<file path="src/rtl/bus_rr_arbiter_if.sv">
// Bus arbitration interface: request/grant lines plus the shared
// begin/end transaction strobes and the watchdog revocation pulse.
interface bus_rr_arbiter_if #(
  parameter int NUM_REQ = 4
);
  localparam int ID_W = (NUM_REQ > 1) ? $clog2(NUM_REQ) : 1;

  logic [NUM_REQ-1:0] request;
  logic [NUM_REQ-1:0] grant;
  logic               grant_valid;
  logic [ID_W-1:0]    grant_id;
  logic               begin_transactionIN;
  logic               end_transactionIN;
  logic               timeout_pulse;

  // Bus-master side: raises requests and drives the transaction strobes.
  modport master (
    output request,
    output begin_transactionIN,
    output end_transactionIN,
    input  grant,
    input  grant_valid,
    input  grant_id,
    input  timeout_pulse
  );

  // Arbiter side: observes requests and strobes, drives the grant.
  modport slave (
    input  request,
    input  begin_transactionIN,
    input  end_transactionIN,
    output grant,
    output grant_valid,
    output grant_id,
    output timeout_pulse
  );
endinterface

</file>
<file path="src/rtl/bus_rr_arbiter.sv">
// Round-robin bus arbiter. A one-hot grant is held for a whole bus
// transaction; start and active watchdogs revoke the grant from a hung
// master, and a one-cycle RELEASE state gives bus turnaround between owners.
module bus_rr_arbiter #(
  parameter int NUM_REQ        = 4,
  parameter int START_TIMEOUT  = 16,
  parameter int ACTIVE_TIMEOUT = 4096
) (
  input  logic             clock,
  input  logic             reset,
  bus_rr_arbiter_if.slave  bus
);

  localparam int ID_W      = (NUM_REQ > 1) ? $clog2(NUM_REQ) : 1;
  localparam int CNT_MAX   = (START_TIMEOUT > ACTIVE_TIMEOUT) ? START_TIMEOUT : ACTIVE_TIMEOUT;
  localparam int CNT_W     = (CNT_MAX > 0) ? $clog2(CNT_MAX + 1) : 1;
  localparam int ST_LAST   = (START_TIMEOUT > 0) ? START_TIMEOUT - 1 : 0;
  localparam int AT_LAST   = (ACTIVE_TIMEOUT > 0) ? ACTIVE_TIMEOUT - 1 : 0;

  typedef enum logic [1:0] {
    IDLE    = 2'd0,
    GRANTED = 2'd1,
    ACTIVE  = 2'd2,
    RELEASE = 2'd3
  } state_t;

  state_t             state_q, state_d;
  logic [NUM_REQ-1:0] grant_q, grant_d;
  logic [ID_W-1:0]    grant_id_q, grant_id_d;
  logic [ID_W-1:0]    last_winner_q, last_winner_d;
  logic [CNT_W-1:0]   cnt_q, cnt_d;
  logic               timeout_q, timeout_d;

  logic               found;
  logic [ID_W-1:0]    winner;
  logic [ID_W-1:0]    idx;
  logic               req_granted;
  logic               st_expired;
  logic               at_expired;

  // Watchdog counter increment that sticks at all-ones instead of wrapping.
  function automatic logic [CNT_W-1:0] sat_inc(input logic [CNT_W-1:0] v);
    return (v == {CNT_W{1'b1}}) ? v : v + CNT_W'(1);
  endfunction

  assign req_granted = bus.request[grant_id_q];
  assign st_expired  = (START_TIMEOUT != 0)  && (cnt_q == CNT_W'(ST_LAST));
  assign at_expired  = (ACTIVE_TIMEOUT != 0) && (cnt_q == CNT_W'(AT_LAST));

  // Round-robin search: first active request after the last winner, wrapping.
  always_comb begin
    found  = 1'b0;
    winner = '0;
    idx    = '0;
    for (int i = 1; i <= NUM_REQ; i++) begin
      idx = ID_W'((int'(last_winner_q) + i) % NUM_REQ);
      if (!found && bus.request[idx]) begin
        found  = 1'b1;
        winner = idx;
      end
    end
  end

  // State register and registered outputs; reset drops any grant immediately.
  always_ff @(posedge clock) begin
    if (reset) begin
      state_q       <= IDLE;
      grant_q       <= '0;
      grant_id_q    <= '0;
      last_winner_q <= ID_W'(NUM_REQ - 1);
      cnt_q         <= '0;
      timeout_q     <= 1'b0;
    end else begin
      state_q       <= state_d;
      grant_q       <= grant_d;
      grant_id_q    <= grant_id_d;
      last_winner_q <= last_winner_d;
      cnt_q         <= cnt_d;
      timeout_q     <= timeout_d;
    end
  end

  // Next-state logic; a watchdog-forced release also flags the timeout pulse.
  always_comb begin
    state_d   = state_q;
    timeout_d = 1'b0;
    case (state_q)
      IDLE: begin
        if (found) state_d = GRANTED;
      end
      GRANTED: begin
        if (bus.begin_transactionIN && bus.end_transactionIN) begin
          state_d = RELEASE;
        end else if (bus.begin_transactionIN) begin
          state_d = ACTIVE;
        end else if (!req_granted) begin
          state_d = RELEASE;
        end else if (st_expired) begin
          state_d   = RELEASE;
          timeout_d = 1'b1;
        end
      end
      ACTIVE: begin
        if (bus.end_transactionIN) begin
          state_d = RELEASE;
        end else if (at_expired) begin
          state_d   = RELEASE;
          timeout_d = 1'b1;
        end
      end
      RELEASE: state_d = IDLE;
      default: state_d = IDLE;
    endcase
  end

  // Next grant, id, winner and counter values, changing only on state entry.
  always_comb begin
    grant_d       = grant_q;
    grant_id_d    = grant_id_q;
    last_winner_d = last_winner_q;
    cnt_d         = cnt_q;
    if (state_q == IDLE && state_d == GRANTED) begin
      grant_d       = NUM_REQ'(1) << winner;
      grant_id_d    = winner;
      last_winner_d = winner;
      cnt_d         = '0;
    end else if (state_q == GRANTED && state_d == ACTIVE) begin
      cnt_d = '0;
    end else if (state_d == RELEASE || state_d == IDLE) begin
      grant_d = '0;
      cnt_d   = '0;
    end else begin
      cnt_d = sat_inc(cnt_q);
    end
  end

  assign bus.grant         = grant_q;
  assign bus.grant_valid   = |grant_q;
  assign bus.grant_id      = grant_id_q;
  assign bus.timeout_pulse = timeout_q;

endmodule

</file>
<file path="src/flat_wrapper.sv">
// flat-port wrapper written by rule: the top's interface ports become plain ports
module bus_rr_arbiter_flat 
#(
  parameter int NUM_REQ        = 4,
  parameter int START_TIMEOUT  = 16,
  parameter int ACTIVE_TIMEOUT = 4096
)
  (clock, reset, bus_request, bus_begin_transactionIN, bus_end_transactionIN, bus_grant, bus_grant_valid, bus_grant_id, bus_timeout_pulse);
  bus_rr_arbiter_if #(.NUM_REQ(NUM_REQ)) bus_i ();
  input  logic clock;
  input  logic reset;
  input wire logic [$bits(bus_i.request)-1:0] bus_request;
  input wire logic [$bits(bus_i.begin_transactionIN)-1:0] bus_begin_transactionIN;
  input wire logic [$bits(bus_i.end_transactionIN)-1:0] bus_end_transactionIN;
  output wire logic [$bits(bus_i.grant)-1:0] bus_grant;
  output wire logic [$bits(bus_i.grant_valid)-1:0] bus_grant_valid;
  output wire logic [$bits(bus_i.grant_id)-1:0] bus_grant_id;
  output wire logic [$bits(bus_i.timeout_pulse)-1:0] bus_timeout_pulse;
  assign bus_i.request = bus_request;
  assign bus_i.begin_transactionIN = bus_begin_transactionIN;
  assign bus_i.end_transactionIN = bus_end_transactionIN;
  assign bus_grant = bus_i.grant;
  assign bus_grant_valid = bus_i.grant_valid;
  assign bus_grant_id = bus_i.grant_id;
  assign bus_timeout_pulse = bus_i.timeout_pulse;
  bus_rr_arbiter #(.NUM_REQ(NUM_REQ), .START_TIMEOUT(START_TIMEOUT), .ACTIVE_TIMEOUT(ACTIVE_TIMEOUT)) u_core (.clock(clock), .reset(reset), .bus(bus_i));
endmodule
</file>
<file path="config.mk">
export PLATFORM = asap7
export DESIGN_NAME = bus_rr_arbiter_flat
export DESIGN_NICKNAME = d
export VERILOG_FILES = /design/src/rtl/bus_rr_arbiter_if.sv /design/src/rtl/bus_rr_arbiter.sv /design/src/flat_wrapper.sv
export SDC_FILE = /design/constraint.sdc
export NUM_CORES = 1
export LEC_CHECK = 0
export BUFFER_PORTS_ARGS = -buffer_cell BUFx2_ASAP7_75t_R
export CORE_ASPECT_RATIO = 2
export CORE_MARGIN = 2
export CORE_UTILIZATION = 50
export CORNER = BC
export CTS_CLUSTER_SIZE = 40
export DETAILED_ROUTE_END_ITERATION = 6
export MAX_ROUTING_LAYER = M5
export PLACE_DENSITY = 0.74
export SETUP_SLACK_MARGIN = 15.0
export SLEW_MARGIN = 20
export SYNTH_ARGS = -nofsm -noshare
export SYNTH_HDL_FRONTEND = slang
export SYNTH_SLANG_ARGS = --single-unit
export TNS_END_PERCENT = 5
</file>
<file path="constraint.sdc">
# times in ps, capacitances in fF
create_clock -name clock -period 280 [get_ports clock]
set_clock_uncertainty 15 [all_clocks]
set_input_delay 14 -clock clock [delete_from_list [all_inputs] [get_ports clock]]
set_output_delay 14 -clock clock [all_outputs]
set_load 2 [all_outputs]
</file>
# --- Word level (Yosys, flattened, before mapping) ---
# Index checks and enable logic that the tools add are counted.
totals:
  reg_bits: 24
  inputBits: 8
  output_inout_bits: 8
  wordCells: 79
op_classes:
  add_sub_neg: 5
  magnitude_cmp: 5
  n_eq_ne: 10
  n_shift: 1
  mux: 36
  n_reduce_logical: 16
op_table:
  columns: ["cell", "n"]
  rows:
  - ["$mux W2", 11]
  - ["$lt A2 B3 Y1 const B", 5]
  - ["$mux W1", 15]
  - ["$add A13 B1 Y13 const B", 1]
  - ["$eq A13 B12 Y1 const B", 1]
  - ["$eq A13 B13 Y1 const B", 1]
  - ["$eq A13 B4 Y1 const B", 1]
  - ["$mux W4", 3]
  - ["$bmux W1 S2", 5]
  - ["$eq A2 B2 Y1 const B", 4]
  - ["$pmux W2 S4", 1]
  - ["$reduce_or A4 Y1", 2]
  - ["$logic_and A1 B1 Y1", 6]
  - ["$add A2 B1 Y2 const B", 2]
  - ["$add A2 B2 Y2 const B", 2]
  - ["$eq A2 B1 Y1 const B", 2]
  - ["$logic_not A2 Y1", 2]
  - ["$shl A1 B2 Y4 const A", 1]
  - ["$logic_not A1 Y1", 3]
  - ["$ne A2 B1 Y1 const B", 1]
  - ["$pmux W1 S2", 1]
  - ["$reduce_and A2 Y1", 1]
  - ["$reduce_bool A2 Y1", 1]
  - ["$logic_or A1 B1 Y1", 1]

# --- Depth between registers and ports, before layout ---
# Gate-level depths: netlist (run 1).
depth:
  word_depth: 20
  ltp_mapped: 7
  mapped_depth_nobuf: 6

# --- Worst setup path before layout (run 1) ---
# OpenSTA, ideal clock, no wires.
synth_timing:
  path_kind: "reg-to-reg"
  start: "register u_core.cnt_q[0]"
  end: "register u_core.cnt_q[11]"
  arrival_time_ps: 191.8
  required_ps: 250.0
  slack_ps: 58.2
  path_stages_with_launch: 7
  path_buffers: 0
  synth_period_minus_slack_ps: 221.8
  path_cell_list: "DFFHQNx1 -> OR4x2 -> NOR3x2 -> NAND2x1 -> OR5x1 -> XOR2x2 -> AND2x2"
synth_via:
  elab_chain_cells: 9
  word_cells_on_any_way: 19
  classes_between: "add/sub (1); eq/ne (6); mux (7); reduce/logical (5)"
synth_lines:
  columns: ["element", "line_no", "text"]
  rows:
  - ["start, declared", "bus_rr_arbiter.sv:31", "logic [CNT_W-1:0] cnt_q, cnt_d;"]
  - ["start signal, assigned", "bus_rr_arbiter.sv:78", "cnt_q <= cnt_d;"]
  - ["$eq A13 B4 Y1", "bus_rr_arbiter.sv:47", "assign st_expired = (START_TIMEOUT != 0) && (cnt_q == CNT_W'(ST_LAST));"]
  - ["$mux W2", "bus_rr_arbiter.sv:98", "end else if (st_expired) begin"]
  - ["$mux W2", "bus_rr_arbiter.sv:96", "end else if (!req_granted) begin"]
  - ["$mux W2", "bus_rr_arbiter.sv:94", "end else if (bus.begin_transactionIN) begin"]
  - ["$mux W2", "bus_rr_arbiter.sv:92", "if (bus.begin_transactionIN && bus.end_transactionIN) begin"]
  - ["$pmux W2 S4", "bus_rr_arbiter.sv:87", "case (state_q)"]
  - ["$eq A2 B2 Y1 (tied with other cells)", "bus_rr_arbiter.sv:129", "end else if (state_d == RELEASE || state_d == IDLE) begin"]
  - ["$logic_or A1 B1 Y1 (tied with other cells)", "bus_rr_arbiter.sv:129", null]
  - ["$reduce_or A4 Y1 (no source line)", null, null]
# Several ways; a longest one is shown, not always the timed one.
# A chain may end at the register's enable or synchronous reset.

# --- Worst setup path after layout (run 1) ---
layout_timing:
  start: "register u_core.cnt_q[0]"
  end: "register u_core.cnt_q[3]"
# Same word-level chain as after synthesis.

==> metrics, run 1 <==
die width between 8 and 9 um; 1st-iter DRT viols 55; Vias/cell a little under 6; H-Tree Level Count 1; Final Setup Violations 0; Min Clock Period, post-route 236.7 ps; Fill cells between 200 and 250; TNS Setup 0 ps; Synth Area per Inst 0.1262 sq um; Synth Warn # 1; Worst-path clk slew roughly 30 ps; Crit-path slowest cell DFFHQNx1; RSZ-0062 raised after global routing false; Total GRT Usage 5.394%; Post-Syn Area approximately 19 sq um; routed wl M4 about 19 um; post-DR wirelength/cell between 1.5 and 2 um; Req. time, crit path ~300 ps; critical path peak fanout 13; share of layout cells above drive strength 1 about 34%; Clock Latency Late Sink 37 ps; PwrDens around 13,000 nW/um^2; Net Sw Power slightly below 0.09 mW; Max Cap Viol 0; Yosys top cell area share a little under two fifths; Internal 0.1938 mW; DRC Markers 0; Final Cycle Share a little over four fifths; CTS tree done; kind of critical path register to register; maximum VDD drop ~3.8 mV; CTS buffer count 3; post-synthesis register bit count 24; die area 106.0 sq um; largest net degree at the start of global routing 15; Area contributors post-synth DFFHQNx1 (37%), OA211x2 (5.5%), AND3x1 (5.1%); DRT M2 WL 109 um; first-pass GRT wire length 583 um; Max-Slew Margin vs Limit between 80% and 90%; total power 0.2821 mW; CTS max path bufs 2; CTS Root Cell BUFx2; post-DP HPWL between 200 and 300 um; switching share of total power a little under a third; gr ovfl total 0; Die H around 13 um; Syn Inst Count 150; Crit path largest cell delay 56 ps; Seq pwr share a little over half; M3 WL between 200 and 250 um; sequential-to-total area share from yosys stat between 30 and 40%; Synth cell types 30; Ant. Diodes 0; storage element area around 7.0 sq um; Mapped Nets 158; multi-input logic area between 10 and 15 sq um; Tightest Pin Transition between 60 and 70 ps; initial core utilization between 50% and 60%; 1st-pass router iterations 4; total number of vias between 1,000 and 1,500; I/O pin count 16; most used cell, CP OA211x2; status finished, final reports clean; startpoint types register; Rows 31; Layout Nets 179; PortBufs 15; Hold Crit Class input pin to register; Clock Sinks 24; gpl congestion ~0.53; CP Cell Sequence OR4x2 > NOR3x2 > AND3x4 > NOR2x1 > OA211x2 > OA211x2; count of pins over their slew limit 0; Core ar. 35.71 sq um; CP Capture Type register; antenna viol nets, final 0; Post CTS Setup Buffer Count 0; clock group share of total power about 21%; fmax between 4000 and 5000 MHz; largest area contributor in the netlist DFFHQNx1; Routed WL 349 um; vias in the first global route between 1,000 and 1,500; Layout Area Growth over Synthesis 16.79%; leak pwr roughly 13 nW; Comb power frac between 20% and 30%; WP data arrival 261 ps; Final Hold Fails 0
-- flip-flops by register name, indices dropped and copies added, names as in the netlist --
| register | count |
|---|---|
| u_core.bus.grant | 4 |
| u_core.bus.grant_id | 2 |
| u_core.bus.timeout_pulse | 1 |
| u_core.cnt_q | 13 |
| u_core.last_winner_q | 2 |
| u_core.state_q | 2 |
-- layer usage --
metal,part of all wire (%),vias to the layer above,track usage (%)
M6,0,0,-
M1,-,561,-
M5,3.2,0,1.537
M2,31,747,6.651
M3,60,58,10.38
M7,0,-,-
M4,5.4,13,1.018
-- placed cells by master, fill, tap and decap left out --
master    synthesis  routed
AO22x1            2       2
AO32x1            2       2
OR3x1             9       9
NOR2x1           11      11
AO221x1           3       3
OR2x2             3       3
AOI211x1          1       1
AND2x2            9       9
XOR2x2            4       4
DFFHQNx1         24      24
OR4x1             4       4
AND3x1           11      11
OR5x1             1       1
AO21x1            7       7
NAND3x1           2       2
INVx1            22      22
AND4x1            2       2
OA211x2           9       9
AND2x4            1       1
BUFx2             1      22
AOI21x1           1       1
NAND2x1           8       8
AND3x4            1       1
OA21x2            5       5
OR4x2             1       1
INVx3             0       1
AND5x1            1       1
OAI21x1           2       2
NOR3x2            1       1
-- what timing repair did --
item,4_1_cts,5_1_grt
resized for setup,0,0
hold buffers,4,0
endpoints found under the hold margin,8,0
-- cell usage after synthesis, drive strengths merged --
cell	number
DFFHQN	24
INV	22
AND3	12
NOR2	11
AND2	10
OA211	9
OR3	9
NAND2	8
AO21	7
OA21	5
OR4	5
XOR2	4
AO221	3
BUF	3
OR2	3
AND4	2
AO22	2
AO32	2
NAND3	2
OAI21	2
AND5	1
AOI211	1
AOI21	1
NOR3	1
OR5	1
-- stage by stage --
stage | hold slack, ps | std cells | cell area, sq um | util, % | worst slack (ps)
finish | 3.517 | 232 | 22.10 | 61.90 | 43.32
global route | 2.723 | 232 | 22.10 | 61.90 | 37.79
CTS | 2.627 | 232 | 22.10 | 61.90 | 46.28
detailed placement | 19.30 | 224 | 21.52 | 60.27 | 41.78
global placement | 18.84 | 224 | 21.52 | 60.27 | 44.31
floorplan | 15.31 | 150 | 18.92 | - | 58.21
-- cells by family (layout without fill, tap and decap cells) --
| kind of cell | count (synthesis) | count (layout) | share of synthesized area, % |
|---|---|---|---|
| simple gates | 65 | 65 | 33.74 |
| compound gates | 32 | 32 | 19.18 |
| buf+inv | 25 | 45 | 6.703 |
| flops | 24 | 24 | 36.98 |
| xor+xnor | 4 | 4 | 3.390 |
-- path summary, 6_finish.rpt --
path	startpoint	endpoint	slack, ps	depth (start not counted)
worst max-delay path	u_core.cnt_q[0]	u_core.cnt_q[3]	43	6
worst min-delay path	bus_request[2]	u_core.bus.grant[0]	4	4
worst max register to register	u_core.cnt_q[0]	u_core.cnt_q[3]	43	6
worst min register to register	u_core.bus.grant_id[0]	u_core.bus.grant_id[0]	33	1
-- power groups by stage --
stage,Combinational [mW],Clock [mW],Sequential (mW)
global placement,0.0704,0,0.157
finish,0.0720,0.0578,0.152
CTS,0.0728,0.0595,0.152
floorplan,0.0609,0,0.154
global route,0.0762,0.0640,0.153
detailed placement,0.0713,0,0.157
-- worst max-delay path, delay by kind of cell, from the launching register on --
family,cells,cell delay (ps)
compound gates,2,73
flops,1,56
simple gates,4,91
-- final cells by class --
class / count / share of cell area, %
timing repair buffer: 19 / 6.266
sequential: 24 / 31.66
clock buffer: 3 / 0.9894
multi-input combinational: 101 / 48.22
inverter: 22 / 4.354
clock inverter: 1 / 0.3298
tap: 62 / 8.179
Note: power is estimated with default switching activity, not from simulation.
==> inputs of run 2 (changes only) <==
- ABC_AREA: default -> 1
- PLACE_DENSITY: 0.74 -> 0.76
- clock period: 280 -> 190 ps (I/O delays scaled with it)
==> run 2 against run 1 <==
Effect of this change: the flow now finishes with violations (negative setup slack); cell count up 48%; sequential share of layout area down 12 points; sequential power up 87%; global-route usage up 0.19 points; worst setup slack worse by 90 ps; die area up 26%; utilization up 5.2 points; count of clock-buffer cells in the layout unchanged; area after synthesis up 44%; first-iteration DRC count down 80%; synthesized cell count up 37%; critical endpoint is now u_core.cnt_q[1].
==> metrics, run 2 <==
Vias/cell 5.142; share of layout cells above drive strength 1 between 40% and 50%; critical path peak fanout 13; first-pass GRT wire length between 700 and 800 um; Yosys top cell area share roughly a quarter; dpl ws -42.87 ps; initial core utilization 51.83%; DRC Markers 0; Internal between 0.6 and 0.7 mW; gr ovfl total 0; CTS Root Cell BUFx2; Syn Inst Count slightly above 200; Layout Utilization between 60 and 70%; Max-Slew Margin vs Limit 87.82%; Min Clock Period, post-route roughly 240 ps; Clock Sinks 24; I/O pin count 16; 1st-iter DRT viols 11; DRT M2 WL about 180 um; CTS tree done; WP data arrival 250 ps; Worst-path clk slew between 20 and 30 ps; Layout Nets between 200 and 300; dpl cell area 34.26 sq um; routed wl M4 26 um; non-filler cells, final 344; Final Setup Violations 22; status finished with violations; CTS max path bufs 2; TNS Setup -798.3 ps; H-Tree Level Count 1; gpl congestion around 0.56; Synth Warn # 1; startpoint types register; PwrDens between 30,000 and 40,000 nW/um^2; Synth top cells by count NAND2x1 (33), INVx1 (32), DFFHQNx1 (24), NOR2x1 (23); leak pwr roughly 22 nW; Area contributors post-synth DFFHQNx1 (26%), NOR3x2 (11%), NAND2x1 (11%); cells on worst reg2reg path 12; Mapped Nets ~210; Post CTS Setup Buffer Count 0; 1st-pass router iterations 2; Layout Area Growth over Synthesis 29.45%; sequential-to-total area share from yosys stat 25.65%; die area between 100 and 150 sq um; final instance area roughly 35 sq um; FFs w/ async S/R, synth 0%; Reg with most FFs u_core.cnt_q; Post-Syn Area 27.28 sq um; Routed WL roughly 450 um; post-DR wirelength/cell around 1.3 um; Synth cell types 27; total power approximately 1.2 mW; Worst R2R Setup Slack -47 ps; post-DP HPWL ~370 um; Synth Flop Type DFFHQNx1; largest net degree at the start of global routing 14; post-synthesis register bit count 24; CP Capture Type register; Comb power frac between 70% and 80%; Final Cycle Share 124.7%; M3 WL roughly 220 um; placed cell count 336; RSZ-0062 raised after global routing true; switching share of total power between 40% and 50%; Clock Latency Late Sink around 36 ps; Synth Area per Inst ~0.13 sq um; PortBufs 15; count of pins over their slew limit 0; die width approximately 9.2 um; violated checks negative setup slack; final hold slack roughly 4.7 ps; Ant. Diodes 0; Net Sw Power 0.5811 mW; maximum VDD drop approximately 16 mV; commonest non-fill, non-tap cell in the layout BUFx3; Final Worst Setup Slack -47.00 ps; Req. time, crit path around 200 ps; largest area contributor in the netlist DFFHQNx1; Total GRT Usage 5.581%; hold path depth 5; clock group share of total power 6.5%; Final Hold Fails 0; Seq pwr share 23.3%; Core ar. 52.63 sq um; most frequent cell after synthesis NAND2x1; most frequent cells in the layout BUFx3 (36), INVx1 (28), NAND2x1 (27); fmax between 4000 and 5000 MHz; Tightest Pin Transition approximately 40 ps; vias in the first global route 1,780; Rows 38; Max Cap Viol 0; CTS buffer count 3; Die H ~14 um; kind of critical path register to register; antenna viol nets, final 0; Largest register FFs 13; Hold Crit Class input pin to register; total number of vias 1,769
==> run 2: cell count changes in the layout (fill, tap and decap cells not counted), sizes merged, moves of 10 or more <==
cell	delta
NOR3	+14
AOI21	+10
NOR2	+16
INV	+10
BUF	+45
NAND2	+28
==> run 2: path summary, 6_finish.rpt <==
check / from / to
max: u_core.last_winner_q[0] / u_core.cnt_q[1]
min: reset / u_core.last_winner_q[1]
max reg2reg: u_core.last_winner_q[0] / u_core.cnt_q[1]
min reg2reg: u_core.bus.grant[0] / u_core.bus.grant[0]
==> run 2: worst max-delay path, cell delays in order, from the launching register on <==
cell and delay, ps:
DFFHQNx1 41, BUFx6f 20, INVx8 8, NAND2x1 8, AO21x1 19, NAND2x1 12
OAI21x1 13, NAND2x2 14, INVx2 6, NAND2x1 10, OAI21x1 12, BUFx24 26
NOR3x2 11
==> run 2: final cells by class <==
type                            instances  area, sq um
Sequential cell                        24        6.998
Timing Repair Buffer                   64        6.065
Multi-Input combinational cell        144        18.21
Inverter                               33        1.604
Clock buffer                            3       0.2187
Fill cell                             293        17.32
Tap cell                               76        2.216
==> run 2: layer usage <==
layer  part of all wire, %  vias up  global-route usage, %
M6                       0        0                      -
M3                      50       43                  8.448
M4                     5.8       11                  1.462
M2                      41      952                  9.622
M7                       0        -                      -
M1                       -      763                      -
M5                     2.5        0                  1.251
==> run 2: what timing repair did <==
item                                    CTS  global route
gates resized for setup                   6             6
endpoints found under the setup margin   23            23
pin swaps                                 4             8
endpoints found under the hold margin    11             0
hold buffers                              5             0
==> run 2: cells by family after synthesis <==
kind of cell | Yosys count | synth area share, %
AO/OA/AOI/OAI | 29 | 12.29
XOR/XNOR | 11 | 6.467
buffers and inverters | 38 | 9.086
flip-flops | 24 | 25.65
AND/OR/NAND/NOR | 104 | 46.50
==> run 2: power by group through the flow <==
stage	clock network, mW	registers (mW)	logic, mW
floorplan	0	0.292	0.608
global placement	0	0.291	0.819
detailed placement	0	0.291	0.827
CTS	0.0799	0.284	0.847
global route	0.0845	0.287	0.892
finish	0.0789	0.284	0.856
==> inputs of run 3 (changes only) <==
- ABC_AREA: 1 -> 0
- CORE_ASPECT_RATIO: 2 -> 0.6
- PLACE_DENSITY: 0.76 -> 0.77
==> run 3 against run 2 <==
Effect of this change: the run still ends with negative setup slack unresolved; cell count down 31%; register-to-register slack better by 30 ps; count of clock-buffer cells in the layout unchanged; non-clock buffer count down 12; die area down 21%; largest power group is now sequential cells.
==> metrics, run 3 (synthesis gave the netlist of run 1 again) <==
status finished with violations; violated checks negative setup slack; startpoint types register; antenna viol nets, final 0; WP data arrival 223 ps; RSZ-0062 raised after global routing true; Layout Nets about 210; Final Hold Fails 0; non-filler cells, final between 200 and 250; Max-Slew Margin vs Limit 89.80%; Ant. Diodes 0; total number of vias ~1,500; Worst R2R Setup Slack -17 ps; Tightest Pin Transition ~33 ps; CTS max path bufs 2; die area about 100 sq um; 1st-pass router iterations 4; Worst-path clk slew 32 ps; placed cell count roughly 220; post-DP HPWL ~290 um; largest net degree at the start of global routing 15; dpl cell area between 20 and 25 sq um; PwrDens between 15,000 and 20,000 nW/um^2; count of pins over their slew limit 0; Layout Area Growth over Synthesis 29.27%; CTS Root Cell BUFx2; Routed WL 359 um; Total GRT Usage ~5.7%; kind of critical path register to register; reg2reg end u_core.cnt_q[8]; Min Clock Period, post-route 207.4 ps; PortBufs 15; CTS tree done; Die H ~8.8 um; hold path depth 4; Req. time, crit path between 200 and 250 ps; commonest non-fill, non-tap cell in the layout BUFx3; CP Capture Type register; first-pass GRT wire length ~600 um; Final Worst Setup Slack -17.43 ps; final instance area 24.47 sq um; routed wl M4 39 um; vias in the first global route 1,342; DRC Markers 0; Max Cap Viol 0; Fill cells 183; critical path peak fanout 3; end of the worst hold path u_core.bus.grant[0]; fmax between 4000 and 5000 MHz; Final Setup Violations 18; H-Tree Level Count 1; Hold Crit Class input pin to register; CTS buffer count 3; maximum VDD drop about 5.8 mV; Largest register FFs 13; Core ar. 36.19 sq um; I/O pin count 16; M3 WL about 150 um; gr ovfl total 0; cells on worst reg2reg path 6; Final Cycle Share 109.2%; Clock Sinks 24; Vias/cell 6.198; dpl ws -25.06 ps; initial core utilization ~52%; Reg with most FFs u_core.cnt_q; most frequent cells in the layout BUFx3 (30), BUFx2 (24), DFFHQNx1 (23); DRT M2 WL between 150 and 200 um; gpl congestion approximately 0.60; Rows 17; 1st-iter DRT viols 40; post-DR wirelength/cell around 1.5 um; reg2reg start u_core.cnt_q[0]; die width 11.94 um; share of layout cells above drive strength 1 a little under half; final hold slack approximately 3.4 ps; leak pwr around 17 nW; Clock Latency Late Sink about 37 ps; hold path startpoint bus_request[3]
run 3: cell type report:
type	count	area, sq um	area share (%)
Clock inverter	1	0.07290	0.2980
Clock buffer	3	0.2187	0.8939
Sequential cell	24	7.013	28.67
Multi-Input combinational cell	101	10.91	44.58
Timing Repair Buffer	52	4.301	17.58
Inverter	22	0.9623	3.933
Tap cell	34	0.9914	4.052
run 3: metrics by stage:
| step | TNS, ps | utilization, % | total power [mW] |
|---|---|---|---|
| floorplan | -366.0 | - | 0.3169 |
| global placement | -305.7 | 63.70 | 0.3485 |
| detailed placement | -339.0 | 63.70 | 0.3504 |
| CTS | -174.3 | 67.45 | 0.4390 |
| global route | -262.8 | 67.61 | 0.4525 |
| finish | -199.7 | 67.61 | 0.4396 |
run 3: worst max-delay path by stage:
| stage | endpoint | slack [ps] | depth (start not counted) | from |
|---|---|---|---|---|
| 2_1_floorplan | u_core.cnt_q[11] | -28 | 6 | u_core.cnt_q[0] |
| 3_3_place_gp | u_core.cnt_q[7] | -23 | 7 | u_core.cnt_q[0] |
| 3_5_place_dp | u_core.cnt_q[7] | -25 | 7 | u_core.cnt_q[0] |
| 4_1_cts | u_core.cnt_q[8] | -15 | 6 | u_core.cnt_q[0] |
| 5_1_grt | u_core.cnt_q[8] | -20 | 6 | u_core.cnt_q[0] |
| 6_report | u_core.cnt_q[8] | -17 | 6 | u_core.cnt_q[0] |
run 3: critical path, stage by stage, from the launching register on:
cell and delay, ps:
DFFHQNx2 48, OR4x2 38, BUFx3 17, OR3x1 25
OR2x2 20, XOR2x2 23, OA21x2 14
run 3: timing repair:
| item | CTS | global route |
|---|---|---|
| endpoints found under the hold margin | 8 | 0 |
| hold buffers | 6 | 0 |
| setup buffers | 5 | 0 |
| endpoints found under the setup margin | 19 | 20 |
| resized for setup | 5 | 1 |
| pin swaps | 12 | 3 |
run 3: per-layer routing:
metal | vias to the layer above | global-route usage (%) | share of wire (%)
M7 | - | - | 0
M6 | 0 | - | 0
M5 | 0 | 0.5936 | 1.7
M4 | 8 | 2.147 | 11
M3 | 69 | 7.334 | 40
M2 | 765 | 11.15 | 47
M1 | 627 | - | -
run 3: power by group:
group,switching [mW],internal (mW)
Combinational,0.0642,0.0687
Sequential,0.0105,0.209
Clock,0.0627,0.0248
Total,0.137,0.302
